==> src/rtl/cu_ex_dispatch_if.sv <==
// CU-to-EX dispatch bus: ID request handshake, EX operand/result channel, writeback handshake.
// The master modport is the dispatcher; the slave modport is the surrounding pipeline.
interface cu_ex_dispatch_if;
    logic        id_valid;
    logic        id_ready;
    logic [31:0] id_rs1;
    logic [31:0] id_rs2;
    logic [31:0] id_imm;
    logic [5:0]  id_instr;
    logic [4:0]  id_rd;
    logic [31:0] rs1_data;
    logic [31:0] rs2_data;
    logic [31:0] imm_data;
    logic [5:0]  Instruction_to_ALU;
    logic        ex_req;
    logic        EX_accept;
    logic        result_ready;
    logic [31:0] result_data;
    logic        overflow_flag;
    logic        zero_flag;
    logic        condition_met_flag;
    logic        error_flag;
    logic        ex_abort;
    logic        wb_valid;
    logic        wb_ready;
    logic [31:0] wb_data;
    logic [4:0]  wb_rd;
    logic [3:0]  wb_flags;
    logic        wb_timeout;

    modport master (
        input  id_valid, id_rs1, id_rs2, id_imm, id_instr, id_rd,
        input  EX_accept, result_ready, result_data,
        input  overflow_flag, zero_flag, condition_met_flag, error_flag,
        input  wb_ready,
        output id_ready, rs1_data, rs2_data, imm_data, Instruction_to_ALU,
        output ex_req, ex_abort, wb_valid, wb_data, wb_rd, wb_flags, wb_timeout
    );

    modport slave (
        output id_valid, id_rs1, id_rs2, id_imm, id_instr, id_rd,
        output EX_accept, result_ready, result_data,
        output overflow_flag, zero_flag, condition_met_flag, error_flag,
        output wb_ready,
        input  id_ready, rs1_data, rs2_data, imm_data, Instruction_to_ALU,
        input  ex_req, ex_abort, wb_valid, wb_data, wb_rd, wb_flags, wb_timeout
    );
endinterface

==> src/rtl/cu_ex_dispatch.sv <==
// Single-operation CU-to-EX dispatcher with an accept/result watchdog that aborts a hung EX
// stage and reports a timeout result to writeback.
module cu_ex_dispatch #(
    parameter int unsigned TIMEOUT_CYCLES = 15,
    parameter int unsigned CNT_W          = 8
) (
    input logic              soc_clk,
    input logic              reset,
    cu_ex_dispatch_if.master bus
);
    typedef enum logic [2:0] {
        ST_IDLE  = 3'd0,
        ST_ISSUE = 3'd1,
        ST_WAIT  = 3'd2,
        ST_ABORT = 3'd3,
        ST_HOLD  = 3'd4
    } state_t;

    // Last cycle a waiting state may spend before the watchdog fires.
    localparam logic [CNT_W-1:0] LIMIT_C = CNT_W'(TIMEOUT_CYCLES - 1);

    state_t           state_r;
    logic [CNT_W-1:0] wdog_r;
    logic             id_ready_r;
    logic             ex_req_r;
    logic             ex_abort_r;
    logic             wb_valid_r;
    logic             wb_timeout_r;
    logic [31:0]      rs1_r;
    logic [31:0]      rs2_r;
    logic [31:0]      imm_r;
    logic [5:0]       instr_r;
    logic [4:0]       rd_r;
    logic [31:0]      wb_data_r;
    logic [3:0]       wb_flags_r;

    logic             take_result_s;
    logic             expired_s;
    logic [CNT_W-1:0] wdog_inc_s;

    // Result capture qualification and saturating watchdog increment.
    always_comb begin
        take_result_s = 1'b0;
        expired_s     = (wdog_r >= LIMIT_C);
        if (wdog_r == {CNT_W{1'b1}}) begin
            wdog_inc_s = wdog_r;
        end else begin
            wdog_inc_s = wdog_r + CNT_W'(1);
        end
        case (state_r)
            ST_ISSUE: take_result_s = bus.EX_accept & bus.result_ready;
            ST_WAIT:  take_result_s = bus.result_ready;
            default:  take_result_s = 1'b0;
        endcase
    end

    // Dispatch FSM with registered outputs.
    always_ff @(posedge soc_clk) begin
        if (reset) begin
            state_r      <= ST_IDLE;
            wdog_r       <= {CNT_W{1'b0}};
            id_ready_r   <= 1'b0;
            ex_req_r     <= 1'b0;
            ex_abort_r   <= 1'b0;
            wb_valid_r   <= 1'b0;
            wb_timeout_r <= 1'b0;
            rs1_r        <= 32'd0;
            rs2_r        <= 32'd0;
            imm_r        <= 32'd0;
            instr_r      <= 6'd0;
            rd_r         <= 5'd0;
            wb_data_r    <= 32'd0;
            wb_flags_r   <= 4'd0;
        end else begin
            ex_abort_r <= 1'b0;
            if (take_result_s) begin
                wb_data_r  <= bus.result_data;
                wb_flags_r <= {bus.overflow_flag, bus.zero_flag,
                               bus.condition_met_flag, bus.error_flag};
            end
            case (state_r)
                ST_IDLE: begin
                    id_ready_r <= 1'b1;
                    if (id_ready_r && bus.id_valid) begin
                        rs1_r      <= bus.id_rs1;
                        rs2_r      <= bus.id_rs2;
                        imm_r      <= bus.id_imm;
                        instr_r    <= bus.id_instr;
                        rd_r       <= bus.id_rd;
                        id_ready_r <= 1'b0;
                        ex_req_r   <= 1'b1;
                        wdog_r     <= {CNT_W{1'b0}};
                        state_r    <= ST_ISSUE;
                    end
                end
                ST_ISSUE: begin
                    if (bus.EX_accept) begin
                        ex_req_r <= 1'b0;
                        wdog_r   <= {CNT_W{1'b0}};
                        if (take_result_s) begin
                            wb_valid_r <= 1'b1;
                            state_r    <= ST_HOLD;
                        end else begin
                            state_r <= ST_WAIT;
                        end
                    end else if (expired_s) begin
                        ex_req_r     <= 1'b0;
                        ex_abort_r   <= 1'b1;
                        wb_data_r    <= 32'd0;
                        wb_flags_r   <= 4'b0001;
                        wb_timeout_r <= 1'b1;
                        state_r      <= ST_ABORT;
                    end else begin
                        wdog_r <= wdog_inc_s;
                    end
                end
                ST_WAIT: begin
                    if (take_result_s) begin
                        wb_valid_r <= 1'b1;
                        state_r    <= ST_HOLD;
                    end else if (expired_s) begin
                        ex_abort_r   <= 1'b1;
                        wb_data_r    <= 32'd0;
                        wb_flags_r   <= 4'b0001;
                        wb_timeout_r <= 1'b1;
                        state_r      <= ST_ABORT;
                    end else begin
                        wdog_r <= wdog_inc_s;
                    end
                end
                ST_ABORT: begin
                    wb_valid_r <= 1'b1;
                    state_r    <= ST_HOLD;
                end
                ST_HOLD: begin
                    if (bus.wb_ready) begin
                        wb_valid_r   <= 1'b0;
                        wb_timeout_r <= 1'b0;
                        id_ready_r   <= 1'b1;
                        state_r      <= ST_IDLE;
                    end
                end
                default: begin
                    ex_req_r   <= 1'b0;
                    wb_valid_r <= 1'b0;
                    state_r    <= ST_IDLE;
                end
            endcase
        end
    end

    assign bus.id_ready           = id_ready_r;
    assign bus.rs1_data           = rs1_r;
    assign bus.rs2_data           = rs2_r;
    assign bus.imm_data           = imm_r;
    assign bus.Instruction_to_ALU = instr_r;
    assign bus.ex_req             = ex_req_r;
    assign bus.ex_abort           = ex_abort_r;
    assign bus.wb_valid           = wb_valid_r;
    assign bus.wb_data            = wb_data_r;
    assign bus.wb_rd              = rd_r;
    assign bus.wb_flags           = wb_flags_r;
    assign bus.wb_timeout         = wb_timeout_r;
endmodule

==> src/flat_wrapper.sv <==
// flat-port wrapper written by rule: the top's interface ports become plain ports
module cu_ex_dispatch_flat 
#(
    parameter int unsigned TIMEOUT_CYCLES = 15,
    parameter int unsigned CNT_W          = 8
)
  (soc_clk, reset, bus_id_valid, bus_id_rs1, bus_id_rs2, bus_id_imm, bus_id_instr, bus_id_rd, bus_EX_accept, bus_result_ready, bus_result_data, bus_overflow_flag, bus_zero_flag, bus_condition_met_flag, bus_error_flag, bus_wb_ready, bus_id_ready, bus_rs1_data, bus_rs2_data, bus_imm_data, bus_Instruction_to_ALU, bus_ex_req, bus_ex_abort, bus_wb_valid, bus_wb_data, bus_wb_rd, bus_wb_flags, bus_wb_timeout);
  cu_ex_dispatch_if bus_i ();
  input logic soc_clk;
  input logic reset;
  input wire logic [$bits(bus_i.id_valid)-1:0] bus_id_valid;
  input wire logic [$bits(bus_i.id_rs1)-1:0] bus_id_rs1;
  input wire logic [$bits(bus_i.id_rs2)-1:0] bus_id_rs2;
  input wire logic [$bits(bus_i.id_imm)-1:0] bus_id_imm;
  input wire logic [$bits(bus_i.id_instr)-1:0] bus_id_instr;
  input wire logic [$bits(bus_i.id_rd)-1:0] bus_id_rd;
  input wire logic [$bits(bus_i.EX_accept)-1:0] bus_EX_accept;
  input wire logic [$bits(bus_i.result_ready)-1:0] bus_result_ready;
  input wire logic [$bits(bus_i.result_data)-1:0] bus_result_data;
  input wire logic [$bits(bus_i.overflow_flag)-1:0] bus_overflow_flag;
  input wire logic [$bits(bus_i.zero_flag)-1:0] bus_zero_flag;
  input wire logic [$bits(bus_i.condition_met_flag)-1:0] bus_condition_met_flag;
  input wire logic [$bits(bus_i.error_flag)-1:0] bus_error_flag;
  input wire logic [$bits(bus_i.wb_ready)-1:0] bus_wb_ready;
  output wire logic [$bits(bus_i.id_ready)-1:0] bus_id_ready;
  output wire logic [$bits(bus_i.rs1_data)-1:0] bus_rs1_data;
  output wire logic [$bits(bus_i.rs2_data)-1:0] bus_rs2_data;
  output wire logic [$bits(bus_i.imm_data)-1:0] bus_imm_data;
  output wire logic [$bits(bus_i.Instruction_to_ALU)-1:0] bus_Instruction_to_ALU;
  output wire logic [$bits(bus_i.ex_req)-1:0] bus_ex_req;
  output wire logic [$bits(bus_i.ex_abort)-1:0] bus_ex_abort;
  output wire logic [$bits(bus_i.wb_valid)-1:0] bus_wb_valid;
  output wire logic [$bits(bus_i.wb_data)-1:0] bus_wb_data;
  output wire logic [$bits(bus_i.wb_rd)-1:0] bus_wb_rd;
  output wire logic [$bits(bus_i.wb_flags)-1:0] bus_wb_flags;
  output wire logic [$bits(bus_i.wb_timeout)-1:0] bus_wb_timeout;
  assign bus_i.id_valid = bus_id_valid;
  assign bus_i.id_rs1 = bus_id_rs1;
  assign bus_i.id_rs2 = bus_id_rs2;
  assign bus_i.id_imm = bus_id_imm;
  assign bus_i.id_instr = bus_id_instr;
  assign bus_i.id_rd = bus_id_rd;
  assign bus_i.EX_accept = bus_EX_accept;
  assign bus_i.result_ready = bus_result_ready;
  assign bus_i.result_data = bus_result_data;
  assign bus_i.overflow_flag = bus_overflow_flag;
  assign bus_i.zero_flag = bus_zero_flag;
  assign bus_i.condition_met_flag = bus_condition_met_flag;
  assign bus_i.error_flag = bus_error_flag;
  assign bus_i.wb_ready = bus_wb_ready;
  assign bus_id_ready = bus_i.id_ready;
  assign bus_rs1_data = bus_i.rs1_data;
  assign bus_rs2_data = bus_i.rs2_data;
  assign bus_imm_data = bus_i.imm_data;
  assign bus_Instruction_to_ALU = bus_i.Instruction_to_ALU;
  assign bus_ex_req = bus_i.ex_req;
  assign bus_ex_abort = bus_i.ex_abort;
  assign bus_wb_valid = bus_i.wb_valid;
  assign bus_wb_data = bus_i.wb_data;
  assign bus_wb_rd = bus_i.wb_rd;
  assign bus_wb_flags = bus_i.wb_flags;
  assign bus_wb_timeout = bus_i.wb_timeout;
  cu_ex_dispatch #(.TIMEOUT_CYCLES(TIMEOUT_CYCLES), .CNT_W(CNT_W)) u_core (.soc_clk(soc_clk), .reset(reset), .bus(bus_i));
endmodule
==> config.mk <==
export PLATFORM = asap7
export DESIGN_NAME = cu_ex_dispatch_flat
export DESIGN_NICKNAME = d
export VERILOG_FILES = /design/src/rtl/cu_ex_dispatch_if.sv /design/src/rtl/cu_ex_dispatch.sv /design/src/flat_wrapper.sv
export SDC_FILE = /design/constraint.sdc
export NUM_CORES = 1
export LEC_CHECK = 0
export BUFFER_PORTS_ARGS = -buffer_cell BUFx2_ASAP7_75t_R
export CORE_ASPECT_RATIO = 0.9
export CORE_UTILIZATION = 50
export CORNER = BC
export CTS_CLUSTER_SIZE = 8
export DETAILED_ROUTE_END_ITERATION = 8
export MAX_ROUTING_LAYER = M5
export PLACE_DENSITY = 0.82
export SYNTH_ARGS = -nofsm -noshare
export SYNTH_HDL_FRONTEND = slang
export SYNTH_SLANG_ARGS = --single-unit
export TNS_END_PERCENT = 1
==> constraint.sdc <==
# times in ps, capacitances in fF
create_clock -name soc_clk -period 235 [get_ports soc_clk]
set_input_delay 23.5 -clock soc_clk [delete_from_list [all_inputs] [get_ports soc_clk]]
set_output_delay 23.5 -clock soc_clk [all_outputs]
set_load 2 [all_outputs]
==> impl_metrics.json, run 1 <==
{
  "status": "finished, final reports clean",
  "yosysSeqAreaShare": 0.498,
  "wl_per_cell_um": 2.05,
  "synth.largest_area_cell": "DFFHQNx1",
  "final_net_count": 1425,
  "grt-ovfl-total": 0,
  "arrival_ps": 277,
  "synthesis.area_um2": 93.1,
  "route.m4.wl_um": 343,
  "htreeDepth": 4,
  "core.rowCount": 47,
  "wl_m3_um": 1440,
  "final_cells": 1383,
  "portBuffers": 296,
  "num_io_pins": 297,
  "vdd_drop_max_uv": 8090,
  "place.gp.congestion": 0.578,
  "place_area_um2": 115,
  "postRouteAntennaNets": 0,
  "fmax_ghz": 4.59,
  "power_density_mw_per_mm2": 22300,
  "drc": 0,
  "clk_latency_ps": 62,
  "grt_max_degree": 111,
  "hold_path.class": "in2reg",
  "clock_sinks": 159,
  "grt_usage": 0.166,
  "antenna_cells": 0,
  "holdWs_ps": 3.89,
  "setup_viol": 0,
  "drtIter0Drc": 173,
  "dp.final_hpwl_um": 1610,
  "wl_m2_um": 849,
  "worst_slew_pin_slew_ps": 146,
  "grt_pass1_vias": 8526,
  "firstDrtPassIters": 4,
  "clk_pin_slew_worst_paths_ps": 14,
  "start_kind": "flip-flop",
  "core_um2": 182,
  "clock_skew_ps": 4.54,
  "die_area_um2": 245,
  "dp_cells": 1062,
  "rsz0062_at_grt": "no",
  "numCtsBuffers": 17,
  "required_ps": 294,
  "synth.distinct_cells": 24,
  "setup_slack_ps": 17.0,
  "leakage_nw": 90.9,
  "syn_area_per_cell_um2": 0.130,
  "syn_to_final_growth_pct": 53.8,
  "yosys-top-cells-area": "DFFHQNx1, OA211x2, AO21x1, INVx1, BUFx2",
  "topRoutingLayerUsed": "M5",
  "synth_cells": 718,
  "tns_ps": 0,
  "drv_cap": 0,
  "max_slew_margin": 0.545,
  "fin_area_um2": 143,
  "final_hold_viol_count": 0,
  "yosys_register_bits": 159,
  "die_h_um": 14.9,
  "root_buffer": "BUFx4",
  "cts_buffer_depth": 2,
  "die_w_um": 16.4,
  "critical_path.max_fanout": 110,
  "cts_tree": "done",
  "crit_type": "reg2reg",
  "period_needed_ps": 218,
  "netlist.area_leader.share": 0.498,
  "viasPerCell": 6.56,
  "drive_gt1_frac": 0.622,
  "preCtsSetupSlack_ps": 21.7,
  "routed_wl_um": 2830,
  "fin_crit_sh": 0.928,
  "grt_pass1_wl_um": 4050,
  "slew_violations": 0,
  "ys_warn_count": 1,
  "endpoint_kind": "flip-flop",
  "via_count": 9071,
  "synth_nets": 867,
  "initial_utilization": 0.513
}
[cell usage after synthesis]
cell type / number
AND2x2: 6
AND3x1: 4
AND4x1: 3
AO21x1: 109
AOI21x1: 3
AOI22x1: 1
BUFx2: 52
BUFx3: 2
BUFx6f: 5
DFFHQNx1: 159
INVx1: 151
INVx2: 2
INVx3: 1
NAND2x1: 41
NOR2x1: 6
NOR2x2: 1
OA211x2: 148
OA21x2: 7
OA222x2: 1
OAI21x1: 5
OR2x2: 1
OR3x1: 7
OR4x1: 2
XOR2x2: 1
[report_power, final]
| group | internal [mW] | total, mW | switching, mW |
|---|---|---|---|
| Combinational | 0.443 | 0.811 | 0.367 |
| Sequential | 1.18 | 1.22 | 0.0405 |
| Clock | 0.712 | 1.16 | 0.448 |
[worst max-delay path, cell delays in order, from the launching register on]
cell and delay, ps:
DFFHQNx2 60, AND2x4 25, BUFx24 22, AO21x1 35
OA211x2 26
[logic make-up after synthesis]
family | after synthesis | share of synthesized area
flops | 159 | 0.498
buf+inv | 213 | 0.123
simple gates | 71 | 0.0681
xor+xnor | 1 | 0.00172
compound gates | 274 | 0.309
[registers in the layout, summed over array words and instances, names as in the netlist]
name	flops
u_core.bus.wb_rd	5
u_core.bus.wb_valid	1
u_core.bus.rs2_data	32
u_core.bus.Instruction_to_ALU	6
u_core.bus.wb_data	32
u_core.state_r	3
u_core.bus.imm_data	32
u_core.bus.rs1_data	32
u_core.bus.wb_flags	4
u_core.bus.ex_req	1
u_core.bus.ex_abort	1
u_core.bus.wb_timeout	1
u_core.bus.id_ready	1
u_core.wdog_r	8
[routing by layer]
layer | vias to the layer above | global-route usage
M1 | 3515 | -
M2 | 4598 | 0.247
M3 | 763 | 0.267
M4 | 195 | 0.0490
M5 | 0 | 0.0592
M6 | 0 | -
M7 | - | -
[timing repair]
| action | CTS | global route |
|---|---|---|
| endpoints found under the hold margin | 147 | 34 |
| endpoints found under the setup margin | 0 | 41 |
| gates resized for setup | 0 | 2 |
| setup buffers | 0 | 0 |
| hold buffers | 221 | 68 |
[stage by stage]
stage | power, mW | utilization
finish | 3.19 | 0.789
global route | 3.26 | 0.789
CTS | 3.15 | 0.761
detailed placement | 1.93 | 0.633
global placement | 1.93 | 0.633
floorplan | 1.74 | -
[cell type report]
cell class                      instances  area, um2
Sequential cell                       159       46.4
Inverter                              154       6.81
Fill cell                             695       38.4
Timing Repair Buffer                  598       44.8
Tap cell                               94       2.74
Clock inverter                          8       1.49
Multi-Input combinational cell        346       35.4
Clock buffer                           24       5.61
[path summary, 6_finish.rpt]
path,start,to,slack [ps],cells past startpoint
min,bus_id_rs2[7],u_core.bus.rs2_data[7]$_SDFFE_PP0P_,4,4
min reg2reg,u_core.wdog_r[3]$_SDFFE_PP0P_,u_core.wdog_r[3]$_SDFFE_PP0P_,37,1
max,u_core.state_r[1]$_SDFFE_PP0P_,u_core.bus.imm_data[21]$_SDFFE_PP0P_,17,4
max reg2reg,u_core.state_r[1]$_SDFFE_PP0P_,u_core.bus.imm_data[21]$_SDFFE_PP0P_,17,4
[cells in the final DEF (no fill, tap or decap), drive strengths merged]
cell type  Yosys  layout
AOI21          3       3
OA211        148     148
AND2           6       6
OR3            7       7
AND3           4       4
NOR2           7       7
INV          154     159
AND4           3       3
OR2            1       1
OA21           7       7
XOR2           1       1
OR4            2       2
NAND2         41      41
CKINVDC        0       3
DFFHQN       159     159
OAI21          5       5
AOI22          1       1
AO21         109     109
BUF           59     622
OA222          1       1
Power figures use the tool's default switching activity.
==> inputs of run 2 (changes only) <==
--- a/config.mk
+++ b/config.mk
@@ -5,9 +5,10 @@
 export SDC_FILE = /design/constraint.sdc
 export NUM_CORES = 1
 export LEC_CHECK = 0
+export ABC_AREA = 1
 export BUFFER_PORTS_ARGS = -buffer_cell BUFx2_ASAP7_75t_R
 export CORE_ASPECT_RATIO = 0.9
-export CORE_UTILIZATION = 50
+export CORE_UTILIZATION = 51
 export CORNER = BC
 export CTS_CLUSTER_SIZE = 8
 export DETAILED_ROUTE_END_ITERATION = 8
==> run 2 against run 1 <==
Non-clock buffer count rose by 51. Combinational power fell by 2%. Sequential power grew 3%. Hold slack lost 1.8 ps. Critical path depth increased by 5. Die area increased by 5.5%. Flip-flop and latch count unchanged. Area after synthesis is 8.5% higher. Highest routed layer unchanged.
==> impl_metrics.json, run 2 <==
{
  "final_util": 0.792,
  "netlist_top_cells_count": "DFFHQNx1, INVx1, NAND2x1",
  "firstDrtPassIters": 4,
  "arrival_ps": 282,
  "core_um2": 196,
  "worst_slew_pin_slew_ps": 107,
  "fmax_ghz": 4.36,
  "start_kind": "flip-flop",
  "initial_utilization": 0.516,
  "grt_max_degree": 46,
  "synth.distinct_cells": 30,
  "num_io_pins": 297,
  "multi_input_area_um2": 43.2,
  "synth.largest_area_cell": "DFFHQNx1",
  "yosys-top-cells-area": "DFFHQNx1, OA211x2, NAND2x1, INVx1, AOI21x1",
  "htreeDepth": 4,
  "final_cell_mix": "BUFx2, INVx1, DFFHQNx1, NAND2x1, OA211x2",
  "max_slew_margin": 0.665,
  "regArea_um2": 46.4,
  "portBuffers": 296,
  "yosys_register_bits": 159,
  "leakage_nw": 97.7,
  "endpoint_kind": "flip-flop",
  "drive_gt1_frac": 0.599,
  "period_needed_ps": 229,
  "die_w_um": 16.8,
  "ys_warn_count": 1,
  "die_area_um2": 258,
  "die_h_um": 15.4,
  "place_area_um2": 124,
  "cts_buffer_depth": 2,
  "cts_tree": "done",
  "drv_cap": 0,
  "clk_pin_slew_worst_paths_ps": 14,
  "grt_pass1_vias": 8638,
  "drtIter0Drc": 160,
  "antenna_cells": 0,
  "syn_area_per_cell_um2": 0.131,
  "viasPerCell": 6.14,
  "wl_per_cell_um": 1.90,
  "final_hold_viol_count": 0,
  "routed_wl_um": 2860,
  "slew_violations": 0,
  "place.gp.congestion": 0.630,
  "grt_usage": 0.159,
  "final_common_cell": "BUFx2",
  "status": "finished, final reports clean",
  "numCtsBuffers": 17,
  "synth_nets": 919,
  "dp.final_hpwl_um": 1700,
  "setup_viol": 0,
  "crit_type": "reg2reg",
  "final_net_count": 1541,
  "cts_setup_buffers": 0,
  "via_count": 9225,
  "syn_to_final_growth_pct": 53.4,
  "drc": 0,
  "tns_ps": 0,
  "grt_pass1_wl_um": 4070,
  "critical_path.max_fanout": 19,
  "fin_area_um2": 155,
  "hold_path.class": "in2reg",
  "netlist.area_leader.share": 0.459,
  "n_fill_cell": 720,
  "synthesis.area_um2": 101,
  "clock_skew_ps": 6.20,
  "synth_cells": 770,
  "grt-ovfl-total": 0,
  "postRouteAntennaNets": 0,
  "root_buffer": "BUFx4",
  "async_flop_share": 0,
  "synthFlopType": "DFFHQNx1",
  "yosysSeqAreaShare": 0.459,
  "clk_latency_ps": 64,
  "yosysMostFrequentCell": "DFFHQNx1",
  "clock_sinks": 159,
  "fin_crit_sh": 0.976,
  "power_density_mw_per_mm2": 20100,
  "core.rowCount": 49,
  "vdd_drop_max_uv": 10900,
  "required_ps": 287
}
## run 2: changes by cell type in the layout (fill, tap and decap cells not counted), sizes merged, moves of 5 or more
cell | before | now
AO21 | 109 | 2
AOI21 | 3 | 48
BUF | 622 | 670
INV | 159 | 168
NAND2 | 41 | 129
NAND3 | 0 | 5
NOR2 | 7 | 93
OA21 | 7 | 1
OA211 | 148 | 107
OR3 | 7 | 0
## run 2: routing by layer
layer	wire length (um)	GRT usage
M7	0	-
M6	0	-
M5	206	0.0658
M4	286	0.0433
M3	1480	0.250
M2	889	0.240
## run 2: layout make-up
cell class                      instances  share of cell area
Clock buffer                           21              0.0296
Multi-Input combinational cell        403               0.278
Clock inverter                         11              0.0147
Sequential cell                       159               0.299
Tap cell                               98              0.0184
Timing Repair Buffer                  649               0.313
Inverter                              162              0.0462
## run 2: worst paths after layout
kind | from | end | slack, ps | cells past startpoint
setup reg to reg | u_core.state_r[2]$_SDFFE_PP0P_ | u_core.bus.wb_data[19]$_SDFF_PP0_ | 6 | 9
hold reg to reg | u_core.wdog_r[3]$_SDFFE_PP0P_ | u_core.wdog_r[3]$_SDFFE_PP0P_ | 37 | 1
setup / recovery | u_core.state_r[2]$_SDFFE_PP0P_ | u_core.bus.wb_data[19]$_SDFF_PP0_ | 6 | 9
hold / removal | bus_result_data[15] | u_core.bus.wb_data[15]$_SDFF_PP0_ | 2 | 5
## run 2: power by group
group / leakage [nW] / internal (mW) / switching, mW / total [mW]
sequential: 26.1 / 1.18 / 0.0747 / 1.26
clock: 5.48 / 0.595 / 0.473 / 1.07
combinational: 66.1 / 0.411 / 0.384 / 0.795
## run 2: worst max-delay path, cell delays in order (launching register included)
cell      delay (ps)
DFFHQNx2          57
NAND2x2           28
NOR2x2            21
NAND2x2           15
NAND2x2           10
BUFx3             31
NOR2x1            16
AOI21x1           12
NOR2x2             8
BUFx2             13
## run 2: cell families after synthesis
family | share of synthesized area
DFF | 0.459
AOI/OAI and AO/OA | 0.190
buffers and inverters | 0.114
and+or+nand+nor | 0.237
## run 2: stage by stage
stage	instances	worst slack (ps)	power (mW)	hold WS, ps
final	1503	5.76	3.12	2.11
after global routing	1503	-0.795	3.19	-0.953
after CTS	1412	2.43	3.06	-19.8
after detailed placement	1144	9.55	1.94	37.2
after global placement	1144	13.1	1.93	36.4
after floorplan	770	25.3	1.74	26.2
## run 2: repair_timing
item,in CTS,in global routing
resized for setup,0,2
endpoints found under the setup margin,0,17
hold buffers,236,91
endpoints found under the hold margin,152,53
==> inputs of run 3 (changes only) <==
--- a/config.mk
+++ b/config.mk
@@ -8,12 +8,14 @@
 export ABC_AREA = 1
 export BUFFER_PORTS_ARGS = -buffer_cell BUFx2_ASAP7_75t_R
 export CORE_ASPECT_RATIO = 0.9
-export CORE_UTILIZATION = 51
+export CORE_MARGIN = 1.2
+export CORE_UTILIZATION = 52
 export CORNER = BC
+export CTS_BUF_LIST = BUFx8_ASAP7_75t_R
 export CTS_CLUSTER_SIZE = 8
 export DETAILED_ROUTE_END_ITERATION = 8
 export MAX_ROUTING_LAYER = M5
-export PLACE_DENSITY = 0.82
+export PLACE_DENSITY = 0.84
 export SYNTH_ARGS = -nofsm -noshare
 export SYNTH_HDL_FRONTEND = slang
 export SYNTH_SLANG_ARGS = --single-unit
==> run 3 against run 2 <==
Register-to-register slack improved by 3 ps. Core utilization fell by 4.8 points. Clock-buffer cell count is 4 lower. Die area is 3.3% higher. Critical endpoint is now u_core.bus.wb_flags[3]$_SDFF_PP0_. Largest power group unchanged. Combinational power decreased by 9.3%. Non-clock buffer count fell by 168. Critical path depth fell by 2. Cell area decreased by 9.0%. Hold slack got worse by 1.5 ps.
==> impl_metrics.json, run 3 (synthesized netlist as in run 2, its figures left out) <==
{
  "status": "finished, final reports clean",
  "hold_buffers": 161,
  "dp.final_hpwl_um": 1790,
  "worst_slew_pin_slew_ps": 91.8,
  "syn_to_final_growth_pct": 39.6,
  "grt-ovfl-total": 0,
  "clock_sinks": 159,
  "fmax_ghz": 4.43,
  "max_slew_margin": 0.713,
  "cts_setup_buffers": 0,
  "fin_crit_sh": 0.961,
  "viasPerCell": 6.08,
  "core_um2": 190,
  "required_ps": 273,
  "antenna_cells": 0,
  "initial_utilization": 0.533,
  "clock_power_share": 0.288,
  "rsz0062_at_grt": "no",
  "place.gp.congestion": 0.625,
  "hold_path.class": "in2reg",
  "final_hold_viol_count": 0,
  "grt_pass1_wl_um": 3930,
  "portBuffers": 296,
  "htreeDepth": 4,
  "final_cell_mix": "BUFx2, INVx1, DFFHQNx1, NAND2x1, OA211x2",
  "seqPwrFrac": 0.452,
  "die_h_um": 15.6,
  "wl_per_cell_um": 1.88,
  "critical_path.max_fanout": 19,
  "die_area_um2": 267,
  "num_io_pins": 297,
  "routed_wl_um": 2510,
  "clk_latency_ps": 49,
  "grt_pass1_vias": 8071,
  "dp_cells": 1140,
  "p_int_mw": 1.91,
  "grt_usage": 0.148,
  "core.rowCount": 48,
  "drc": 0,
  "period_needed_ps": 226,
  "drv_cap": 0,
  "final_common_cell": "BUFx2",
  "clock_skew_ps": 4.98,
  "start_kind": "flip-flop",
  "final_cells": 1333,
  "vdd_drop_max_uv": 8460,
  "clk_pin_slew_worst_paths_ps": 17,
  "drive_gt1_frac": 0.542,
  "cts_buffer_depth": 2,
  "crit_type": "reg2reg",
  "die_w_um": 17.1,
  "via_count": 8099,
  "root_buffer": "BUFx8",
  "power_density_mw_per_mm2": 19600,
  "cts_tree": "done",
  "postRouteAntennaNets": 0,
  "arrival_ps": 264,
  "numCtsBuffers": 17,
  "endpoint_kind": "flip-flop",
  "drtIter0Drc": 190,
  "final_net_count": 1373,
  "tns_ps": 0,
  "ctsResizeCount": 0,
  "setup_viol": 0,
  "leakage_nw": 87.2,
  "slew_violations": 0,
  "grt_max_degree": 69,
  "firstDrtPassIters": 4,
  "switchingPower_mw": 0.857,
  "p_comb_frac": 0.260,
  "swShare": 0.309
}
## run 3: final cells by class
cell class              instances  area, um2
multi-input cells             403       43.2
flip-flops and latches        159       46.4
clock inverters                15       2.19
well taps                      96       2.80
fillers                       789       48.6
repair buffers                481       36.4
clock buffers                  17       2.97
inverters                     162       7.16
## run 3: final timing paths
| path | from | to | slack, ps | cells after the start |
|---|---|---|---|---|
| hold / removal | bus_EX_accept | u_core.state_r[1]$_SDFFE_PP0P_ | 0.6 | 3 |
| hold reg to reg | u_core.bus.wb_timeout$_SDFFE_PP0P_ | u_core.bus.wb_timeout$_SDFFE_PP0P_ | 36 | 1 |
| setup reg to reg | u_core.state_r[2]$_SDFFE_PP0P_ | u_core.bus.wb_flags[3]$_SDFF_PP0_ | 9 | 7 |
| setup / recovery | u_core.state_r[2]$_SDFFE_PP0P_ | u_core.bus.wb_flags[3]$_SDFF_PP0_ | 9 | 7 |
## run 3: critical path: stages, from the launching register on
cell      delay, ps
DFFHQNx1         59
NAND2x2          33
NOR3x2           16
AO21x2           26
NAND2x2          15
NAND2x2          11
BUFx6f           23
NOR2x2           12
## run 3: routing by layer
metal  vias up  track usage  routed length (um)
M7           -            -                   0
M6           0            -                   0
M5           0       0.0588                 217
M4         223       0.0402                 247
M3         537        0.234                1240
M2        4034        0.223                 808
M1        3305            -                   -
## run 3: power by group through the flow
stage / registers [mW] / clock network, mW / logic [mW]
global placement: 1.28 / 0 / 0.650
CTS: 1.25 / 0.805 / 0.719
global route: 1.26 / 0.834 / 0.755
detailed placement: 1.28 / 0 / 0.656
floorplan: 1.28 / 0 / 0.460
finish: 1.25 / 0.797 / 0.721
## run 3: through the flow
stage | area, um2 | hold WS (ps) | setup slack (ps) | util | total power [mW]
floorplan | 101 | 26.2 | 25.3 | - | 1.74
global placement | 124 | 36.2 | 20.1 | 0.655 | 1.93
detailed placement | 124 | 36.2 | 18.0 | 0.655 | 1.94
CTS | 141 | 0.0340 | 19.4 | 0.744 | 2.78
global route | 141 | 0.0342 | 6.30 | 0.744 | 2.85
finish | 141 | 0.594 | 9.12 | 0.744 | 2.77
